<file path="config.mk">
export PLATFORM = asap7
export DESIGN_NAME = ts_ser2par
export DESIGN_NICKNAME = d
export VERILOG_FILES = /design/src/rtl/ts_ser2par.sv
export SDC_FILE = /design/constraint.sdc
export NUM_CORES = 1
export LEC_CHECK = 0
export BUFFER_PORTS_ARGS = -buffer_cell BUFx2_ASAP7_75t_R
export CAP_MARGIN = 15
export CELL_PAD_IN_SITES_DETAIL_PLACEMENT = 1
export CELL_PAD_IN_SITES_GLOBAL_PLACEMENT = 1
export CORE_MARGIN = 3
export CORE_UTILIZATION = 42
export CORNER = WC
export DETAILED_ROUTE_END_ITERATION = 6
export GPL_TIMING_DRIVEN = 0
export PLACE_DENSITY_LB_ADDON = 0.15
export SYNTH_ARGS = -nofsm -noshare
export SYNTH_HDL_FRONTEND = slang
export SYNTH_SLANG_ARGS = --single-unit
</file>
<file path="constraint.sdc">
# times in ps, capacitances in fF
create_clock -name clk -period 490 [get_ports clk]
set_input_delay 98 -clock clk [delete_from_list [all_inputs] [get_ports clk]]
set_output_delay 98 -clock clk [all_outputs]
set_load 5 [all_outputs]
</file>
<file path="src/rtl/ts_ser2par.sv">
// Serial MPEG-TS to byte-parallel converter: hunts for the sync bit, assembles MSB-first bytes
// and flags bad sync bytes, mid-byte resyncs and short packets. Define TS_SER2PAR_STATS_EN for packet/error counters.
module ts_ser2par (
    input  logic        clk,
    input  logic        rst,
    input  logic        ts_ser_i_data,
    input  logic        ts_ser_i_sync,
    input  logic        ts_ser_i_valid,
    output logic [7:0]  ts_par_o_data,
    output logic        ts_par_o_sync,
    output logic        ts_par_o_valid,
    output logic        ts_err_o,
    output logic [15:0] ts_pkt_cnt,
    output logic [15:0] ts_err_cnt
);

    localparam logic [7:0] SYNC_BYTE = 8'h47;
    localparam logic [7:0] LAST_BYTE = 8'd187;

    typedef enum logic {
        HUNT,
        SHIFT
    } state_t;

    state_t      state_q, state_d;
    logic [2:0]  bit_cnt_q, bit_cnt_d;
    logic [7:0]  byte_cnt_q, byte_cnt_d;
    logic [7:0]  shreg_q, shreg_d;
    logic [7:0]  data_q, data_d;
    logic        sync_q, sync_d;
    logic        valid_q, valid_d;
    logic        err_q, err_d;
    logic [7:0]  byte_full;
    logic        sync_err;
    logic        hdr_err;

    assign byte_full = {shreg_q[6:0], ts_ser_i_data};

    always_comb begin
        state_d    = state_q;
        bit_cnt_d  = bit_cnt_q;
        byte_cnt_d = byte_cnt_q;
        shreg_d    = shreg_q;
        data_d     = data_q;
        sync_d     = 1'b0;
        valid_d    = 1'b0;
        sync_err   = 1'b0;
        hdr_err    = 1'b0;

        if (ts_ser_i_valid) begin
            if (ts_ser_i_sync) begin
                // A sync inside a packet means either a torn byte or a short packet; both are one error.
                sync_err   = (state_q == SHIFT) && ((bit_cnt_q != '0) || (byte_cnt_q != '0));
                state_d    = SHIFT;
                shreg_d    = {7'b0, ts_ser_i_data};
                bit_cnt_d  = 3'd1;
                byte_cnt_d = '0;
            end else if (state_q == SHIFT) begin
                shreg_d   = byte_full;
                bit_cnt_d = bit_cnt_q + 3'd1;
                if (bit_cnt_q == 3'd7) begin
                    valid_d = 1'b1;
                    data_d  = byte_full;
                    sync_d  = (byte_cnt_q == '0);
                    hdr_err = (byte_cnt_q == '0) && (byte_full != SYNC_BYTE);
                    if (byte_cnt_q == LAST_BYTE) begin
                        state_d    = HUNT;
                        byte_cnt_d = '0;
                    end else begin
                        byte_cnt_d = byte_cnt_q + 8'd1;
                    end
                end
            end
        end

        err_d = sync_err | hdr_err;
    end

    always_ff @(posedge clk or posedge rst) begin
        if (rst) begin
            state_q    <= HUNT;
            bit_cnt_q  <= '0;
            byte_cnt_q <= '0;
            shreg_q    <= '0;
            data_q     <= '0;
            sync_q     <= 1'b0;
            valid_q    <= 1'b0;
            err_q      <= 1'b0;
        end else begin
            state_q    <= state_d;
            bit_cnt_q  <= bit_cnt_d;
            byte_cnt_q <= byte_cnt_d;
            shreg_q    <= shreg_d;
            data_q     <= data_d;
            sync_q     <= sync_d;
            valid_q    <= valid_d;
            err_q      <= err_d;
        end
    end

    assign ts_par_o_data  = data_q;
    assign ts_par_o_sync  = sync_q;
    assign ts_par_o_valid = valid_q;
    assign ts_err_o       = err_q;

`ifdef TS_SER2PAR_STATS_EN
    logic [15:0] pkt_cnt_q;
    logic [15:0] err_cnt_q;
    logic        pkt_fire;

    assign pkt_fire = valid_d && (byte_cnt_q == LAST_BYTE);

    // Counters update on the same edge as the strobe they count, so they are current alongside it.
    always_ff @(posedge clk or posedge rst) begin
        if (rst) begin
            pkt_cnt_q <= '0;
            err_cnt_q <= '0;
        end else begin
            if (pkt_fire && (pkt_cnt_q != '1)) begin
                pkt_cnt_q <= pkt_cnt_q + 16'd1;
            end
            if (err_d && (err_cnt_q != '1)) begin
                err_cnt_q <= err_cnt_q + 16'd1;
            end
        end
    end

    assign ts_pkt_cnt = pkt_cnt_q;
    assign ts_err_cnt = err_cnt_q;
`else
    assign ts_pkt_cnt = '0;
    assign ts_err_cnt = '0;
`endif

endmodule

</file>
# After elaboration in Yosys (flattened, before gate mapping)
# Cells that the tools add are included.
# W data, S select, Z words.
[word_totals]
register_bits = 30
input_bits = 5
elab_cells = 52
[classes]
addsub = 2
eq_ne = 3
muxes = 26
bitwise = 2
n_reduce_logical = 11
[ops]
columns = ["op", "n"]
rows = [
  ["$mux W8", 4],
  ["$mux W1", 18],
  ["$mux W7", 2],
  ["$add A8 B1 Y8 const B", 1],
  ["$eq A8 B8 Y1 const B", 1],
  ["$logic_not A8 Y1", 1],
  ["$ne A8 B7 Y1 const B", 1],
  ["$reduce_bool A8 Y1", 1],
  ["$mux W3", 2],
  ["$reduce_and A4 Y1", 1],
  ["$reduce_bool A2 Y1", 2],
  ["$add A3 B1 Y3 const B", 1],
  ["$eq A3 B3 Y1 const B", 1],
  ["$reduce_and A3 Y1", 1],
  ["$reduce_bool A3 Y1", 1],
  ["$logic_and A1 B1 Y1", 2],
  ["$reduce_and A2 Y1", 1],
  ["$logic_or A1 B1 Y1", 1],
  ["$not A1 Y1", 1],
  ["$or A1 B1 Y1", 1],
]

# Longest topological paths before layout
# Gate-level depths: netlist of the first run.
[depth]
ltp_word = 7
mapped_depth = 7

# Worst setup path before layout of the first run
# Ideal clock, no wire load.
[synth_path]
kind = "flip-flop to flip-flop"
start = "register byte_cnt_q[0]"
end = "register byte_cnt_q[2]"
setup_ps = 10.6
arrival_time_ps = 398.7
path_slack_ps = 80.7
stages_incl_launch_ff = 6
synth_period_minus_slack_ps = 409.3
path_cell_list = "DFFASRHQNx1 > OR5x1 > OR4x1 > AO21x1 > OA211x2 > BUFx6f"
[synth_via]
elab_chain_cells = 5
word_cells_on_any_way = 6
classes_between = "add/sub: 1; eq/ne: 1; mux: 4"
[synth_rtl]
columns = ["element", "line_no", "rtl"]
rows = [
  ["from (decl)", "27", "logic [7:0] byte_cnt_q, byte_cnt_d;"],
  ["from (signal assigned)", "92", "byte_cnt_q <= byte_cnt_d;"],
  ["$add A8 B1 Y8 / $eq A8 B8 Y1 (equally long branches)", "70, 66", ""],
  ["$mux W8 *", "66", "if (byte_cnt_q == LAST_BYTE) begin"],
  ["$mux W8 *", "61", "if (bit_cnt_q == 3'd7) begin"],
  ["$mux W8 *", "58", "end else if (state_q == SHIFT) begin"],
  ["$mux W8 *", "51", "if (ts_ser_i_sync) begin"],
]
# Every way passes the cells marked *; elsewhere a longest branch is shown, timed or not. The select of a mux whose other input is x is not followed.
# A chain may end at the register's enable or synchronous reset.

# Worst setup path after layout of the first run
# Same ends and word-level chain as after synthesis.

==> results of run 1 <==
[power by group through the flow]
stage,Combinational [mW],Sequential [mW],Clock (mW)
final,0.0734,0.0696,0.0329
after global routing,0.0778,0.0703,0.0354
after CTS,0.0742,0.0697,0.0334
after detailed placement,0.0740,0.0711,0
after global placement,0.0729,0.0709,0
after floorplan,0.0596,0.0698,0
[logic make-up (layout without fill, tap and decap cells)]
group / after synthesis / in the layout / share of synthesized area
compound gates: 42 / 42 / 0.187
buf+inv: 70 / 93 / 0.185
simple gates: 41 / 41 / 0.159
other cells: 2 / 62 / 0.00353
xor+xnor: 1 / 1 / 0.00647
flops: 30 / 30 / 0.459
[cells in the mapped netlist (all sizes together)]
library cell  number
OAI22              7
OA21              17
AND2               3
AO22               1
OR4                5
OR5                3
OAI21              5
OA211              1
NAND2             11
TIEHI              1
OR2                2
AOI211             1
TIELO              1
AND4               5
AND5               2
XNOR2              1
INV               30
AO21              10
DFFASRHQN         30
BUF               40
OR3                6
NOR2               2
AND3               2
[how the worst min path moves through the flow]
stage                                  end  slack [ps]           start  depth (start not counted)
final                     ts_par_o_data[0]          34             rst                          2
after global routing          bit_cnt_q[1]          32  ts_ser_i_valid                          2
after CTS                 ts_par_o_data[0]          34             rst                          2
after detailed placement        shreg_q[6]          95      shreg_q[6]                          1
after global placement          shreg_q[6]          93      shreg_q[6]                          1
after floorplan                 shreg_q[6]          88      shreg_q[6]                          1
[sequential cells by signal (all words and copies together), names as in the netlist]
signal          count
ts_err_o            1
state_q             1
byte_cnt_q          8
ts_par_o_data       8
bit_cnt_q           3
ts_par_o_valid      1
shreg_q             7
ts_par_o_sync       1
[worst reg2reg max path: cells and delay by family, from the launching register on]
family                 cells  stage delay (ps)
buffers and inverters      1               27
AOI/OAI and AO/OA          2              108
and+or+nand+nor            2              174
DFF                        1              134
[final cells by class]
type / instances / area (µm²) / share of cell area
clock buffers: 6 / 0.539 / 0.0174
flip-flops and latches: 30 / 11.4 / 0.368
plain buffers: 40 / 3.22 / 0.104
inverters: 30 / 1.37 / 0.0443
clock inverters: 1 / 0.0729 / 0.00236
repair buffers: 16 / 1.33 / 0.0429
well taps: 54 / 1.57 / 0.0509
multi-input cells: 84 / 8.75 / 0.283
tie cells: 62 / 2.71 / 0.0877
[per-stage QoR]
step / setup slack, ps / cells
floorplan: 80.7 / 246
global placement: 56.3 / 315
detailed placement: 52.1 / 316
CTS: 52.1 / 323
global route: 40.5 / 323
finish: 50.5 / 323
[layer usage]
metal	routed length (µm)	GRT usage
M3	210	0.0553
M4	84	0.0276
M2	211	0.0746
M7	0	0
M6	0	0
M5	25	0.0157
==> out/metrics.csv, run 1 <==
metric;value;unit
outcome;finished clean;
Sw Ratio;0.399;
GRT Total Usage;0.0349;
kind of cell adding the most delay to the critical path;simple AND/OR/NAND/NOR gates;
Root Driver;BUFx2;
Tmin final;439;ps
unrepaired setup endpoints after global routing;false;
Clock Latency Late Sink;74;ps
ranking of synthesized cells by area;DFFASRHQNx1, BUFx2, OA21x2;
Critical Path End;byte_cnt_q[2];
Design Area, Final;30.9;µm²
Pleak;328;nW
Yosys Warn Count;1;
Fill cells;455;
Final Slew Violations;0;
fin crit share;0.897;
reg2reg setup slack;51;ps
worst vdd ir;0.00112;V
Syn Area/Cell;0.133;µm²
Synth top area share;0.459;
Critical path origin;byte_cnt_q[0];
FF+latch count, synth;30;
Setup CP Type;flip-flop to flip-flop;
drt initial violations;37;
Synth cell types;27;
Slew headroom;0.690;
setup bufs post-CTS;0;
# resized after CTS;0;
drt first pass iters;2;
Max H-tree Level;2;
setup violators final;0;
number of nets still failing antenna checks after routing;0;
combinational power share;0.417;
die width;13.7;µm
most frequent cells in the layout;BUFx2, TIELOx1, DFFASRHQNx1, TIEHIx1, INVx1;
PwrDens;5690;mW/mm²
vias in the first global route;1596;
Synth Cell Area;24.8;µm²
critical path fanouts, max;8;
layout cell share with drive strength beyond 1;0.342;
Avg Vias per Cell;5.35;
sequential cell area fraction in the yosys report;0.459;
Starting Density;0.447;
WP data required;566;ps
I/O Pins;48;
I/O Buffers;15;
Slew @ Worst Pin;99.3;ps
number of hold violations in the final report;0;
GRT overflow;0;
Layout area overhead;24.8;%
Critical Path AT;516;ps
CTS buffer count;5;
Worst-path clk slew;44;ps
Final #Nets;274;
Stages on worst setup path;5;
CTS tree;built;
Hold WS;34.1;ps
Hold Path Class;input pin to asynchronous set/reset pin;
CP max-delay cell;DFFASRHQNx1;
sw power;0.0702;mW
Reg-to-Reg Start;byte_cnt_q[0];
Max Fclk;2.28;GHz
dpl cell area;30.3;µm²
hold-fix buffers at CTS;0;
Sequential Power Share;0.396;
utilization after layout;0.557;
DRC Markers;0;
commonest non-fill, non-tap cell in the layout;BUFx2;
critical path cell sequence;OR5x1 -> OR4x1 -> AO21x1 -> OA211x2 -> BUFx6f;
Max stage delay on crit path;134;ps
die footprint;187;µm²
first-pass GRT wire length;848;µm
internal power;0.105;mW
Clock Skew;6.44;ps
Routed WL per cell;1.64;µm
FP Rows;27;
clock share of power;0.187;
max cap viols;0;
Overall Power;0.176;mW
antenna diode count;0;
dominant cell type by area after synthesis;DFFASRHQNx1;
worst r2r dst;byte_cnt_q[2];
R2R cell count;5;
CTS Buffer Depth;2;
CTS Sinks;30;
hpwl dp;447;µm
Routability Congestion;0.515;
largest net degree at the start of global routing;18;
Placeable Area;55.5;µm²
routed wire length;531;µm
Gate Count Post-Synth;186;
total negative slack;0;ps
Crit. End Element;flip-flop;
DR vias;1728;
Startpoint Class;flip-flop;
worst path bufs/invs;1;
die height;13.7;µm
(Power assumes the default switching activity.)
==> run 2: changes to the inputs <==
- BUFFER_PORTS_ARGS: -buffer_cell BUFx2_ASAP7_75t_R -> -buffer_cell BUFx3_ASAP7_75t_R
==> run 2 against run 1 <==
- setup slack improved by 2.4 ps
- sequential power barely moved
- clock-buffer cell count rose by 1
- sequential share of layout area fell by 0.55 points
- die area did not move
- via count fell by 2.7%
- non-clock buffer count did not move
- final cell count rose by 0.31%
- largest cell class unchanged
- routed wire length rose by 1.9%
==> out/metrics.csv, run 2 (same netlist as run 1, synthesis figures left out) <==
metric;value;unit;change
hpwl dp;452;µm;+0.98%
drt initial violations;52;;+41%
Final #Nets;274;;unchanged
CTS tree;built;;
sw power;0.0718;mW;+2.3%
CTS Buffer Depth;2;;unchanged
Avg Vias per Cell;5.19;;-3.0%
combinational power share;0.410;;-0.007
first-pass GRT wire length;857;µm;+1.1%
CTS buffer count;5;;unchanged
die width;13.7;µm;unchanged
Startpoint Class;flip-flop;;
FP Rows;27;;unchanged
critical path cell sequence;OR5x1 -> OR4x1 -> AO21x1 -> OA211x2 -> BUFx6f;;
Clock Latency Late Sink;75;ps;about the same
placed insts;316;;unchanged
fin crit share;0.892;;-0.00486
Root Driver;BUFx2;;
most frequent cells in the layout;BUFx2, TIELOx1, DFFASRHQNx1, TIEHIx1, INVx1;;
Worst-path clk slew;46;ps;+2 ps
Sequential Power Share;0.371;;-0.025
setup bufs post-CTS;0;;unchanged
Final Slew Violations;0;;unchanged
Starting Density;0.447;;unchanged
layout cell share with drive strength beyond 1;0.344;;+0.00244
Setup CP Type;flip-flop to flip-flop;;
WP data required;568;ps;about the same
number of hold violations in the final report;0;;unchanged
routed wire length;541;µm;+1.9%
utilization after layout;0.566;;+0.00841
Sw Ratio;0.383;;-0.0159
Design Area, Final;31.4;µm²;+1.5%
DR vias;1682;;-2.7%
unrepaired setup endpoints after global routing;false;;
commonest non-fill, non-tap cell in the layout;BUFx2;;
clock share of power;0.219;;+0.032
I/O Buffers;15;;unchanged
setup violators final;0;;unchanged
Tmin final;437;ps;-2.38 ps
dpl cell area;30.6;µm²;+0.82%
GRT overflow;0;;unchanged
Crit. End Element;flip-flop;;
CTS Sinks;30;;unchanged
worst vdd ir;0.00152;V;+35%
Hold Path Class;input pin to asynchronous set/reset pin;;
Critical Path AT;515;ps;about the same
die footprint;187;µm²;unchanged
total negative slack;0;ps;unchanged
Final Non-Filler Cells;324;;+0.31%
vias in the first global route;1593;;-0.19%
internal power;0.115;mW;+9.4%
Slew headroom;0.691;;+0.00121
antenna diode count;0;;unchanged
outcome;finished clean;;
Clock Skew;7.12;ps;+0.673 ps
GRT Total Usage;0.0353;;+0.000430
critical path fanouts, max;8;;unchanged
Hold WS;30.3;ps;-3.81 ps
Max Fclk;2.29;GHz;+0.54%
PwrDens;5970;mW/mm²;+5.0%
DRC Markers;0;;unchanged
drt first pass iters;2;;unchanged
Placeable Area;55.5;µm²;unchanged
die height;13.7;µm;unchanged
Routed WL per cell;1.67;µm;+1.6%
max cap viols;0;;unchanged
number of nets still failing antenna checks after routing;0;;unchanged
Max stage delay on crit path;135;ps;about the same
CP max-delay cell;DFFASRHQNx1;;
I/O Pins;48;;unchanged
Routability Congestion;0.514;;-0.21%
hold-fix buffers at CTS;0;;unchanged
reg2reg setup slack;53;ps;+2 ps
# resized after CTS;0;;unchanged
Max H-tree Level;2;;unchanged
Layout area overhead;26.7;%;
Slew @ Worst Pin;98.9;ps;-0.386 ps
Pleak;342;nW;+4.3%
largest net degree at the start of global routing;21;;+3
==> run 2: worst paths after layout <==
check                                 to  cells after the start      startpoint
min in group clk            bit_cnt_q[1]                      2  ts_ser_i_valid
max in group asynchronous   bit_cnt_q[2]                      3             rst
setup / recovery           byte_cnt_q[2]                      5   byte_cnt_q[0]
setup reg to reg           byte_cnt_q[2]                      5   byte_cnt_q[0]
hold / removal             byte_cnt_q[6]                      2             rst
hold reg to reg               shreg_q[1]                      1      shreg_q[0]
==> run 2: per-layer routing <==
metal | vias to the layer above | wire length, µm | track usage | share of wire
M1 | 684 | - | - | -
M2 | 900 | 223 | 0.0788 | 0.41
M3 | 77 | 219 | 0.0567 | 0.40
M4 | 21 | 75 | 0.0253 | 0.14
M5 | 0 | 22 | 0.0138 | 0.041
M6 | 0 | 0 | 0 | 0
M7 | - | 0 | 0 | 0
==> run 2: cell type report <==
class / instances / area, µm²
tie: 62 / 2.71
clock inverter: 1 / 0.0875
fill: 430 / 24.1
multi-input combinational: 84 / 8.75
buffer: 40 / 3.22
sequential: 30 / 11.4
timing repair buffer: 16 / 1.57
inverter: 30 / 1.37
tap: 54 / 1.57
clock buffer: 7 / 0.744
==> run 2: power by group through the flow <==
| stage | Sequential, mW | Combinational (mW) | Clock (mW) |
|---|---|---|---|
| final | 0.0696 | 0.0768 | 0.0410 |
| after global routing | 0.0706 | 0.0812 | 0.0437 |
| after CTS | 0.0697 | 0.0774 | 0.0415 |
| after detailed placement | 0.0712 | 0.0773 | 0 |
| after global placement | 0.0709 | 0.0763 | 0 |
| after floorplan | 0.0698 | 0.0596 | 0 |
==> run 2: critical path, delay by kind of cell, from the launching register on <==
kind / cells / cell delay [ps]
buffers and inverters: 1 / 27
DFF: 1 / 135
and+or+nand+nor: 2 / 174
AOI/OAI and AO/OA: 2 / 104
==> run 2: metrics by stage <==
step | power [mW] | setup WS, ps
after global routing | 0.195 | 40.2
after detailed placement | 0.149 | 55.3
after floorplan | 0.129 | 80.7
after CTS | 0.189 | 52.8
after global placement | 0.147 | 56.3
final | 0.187 | 52.9
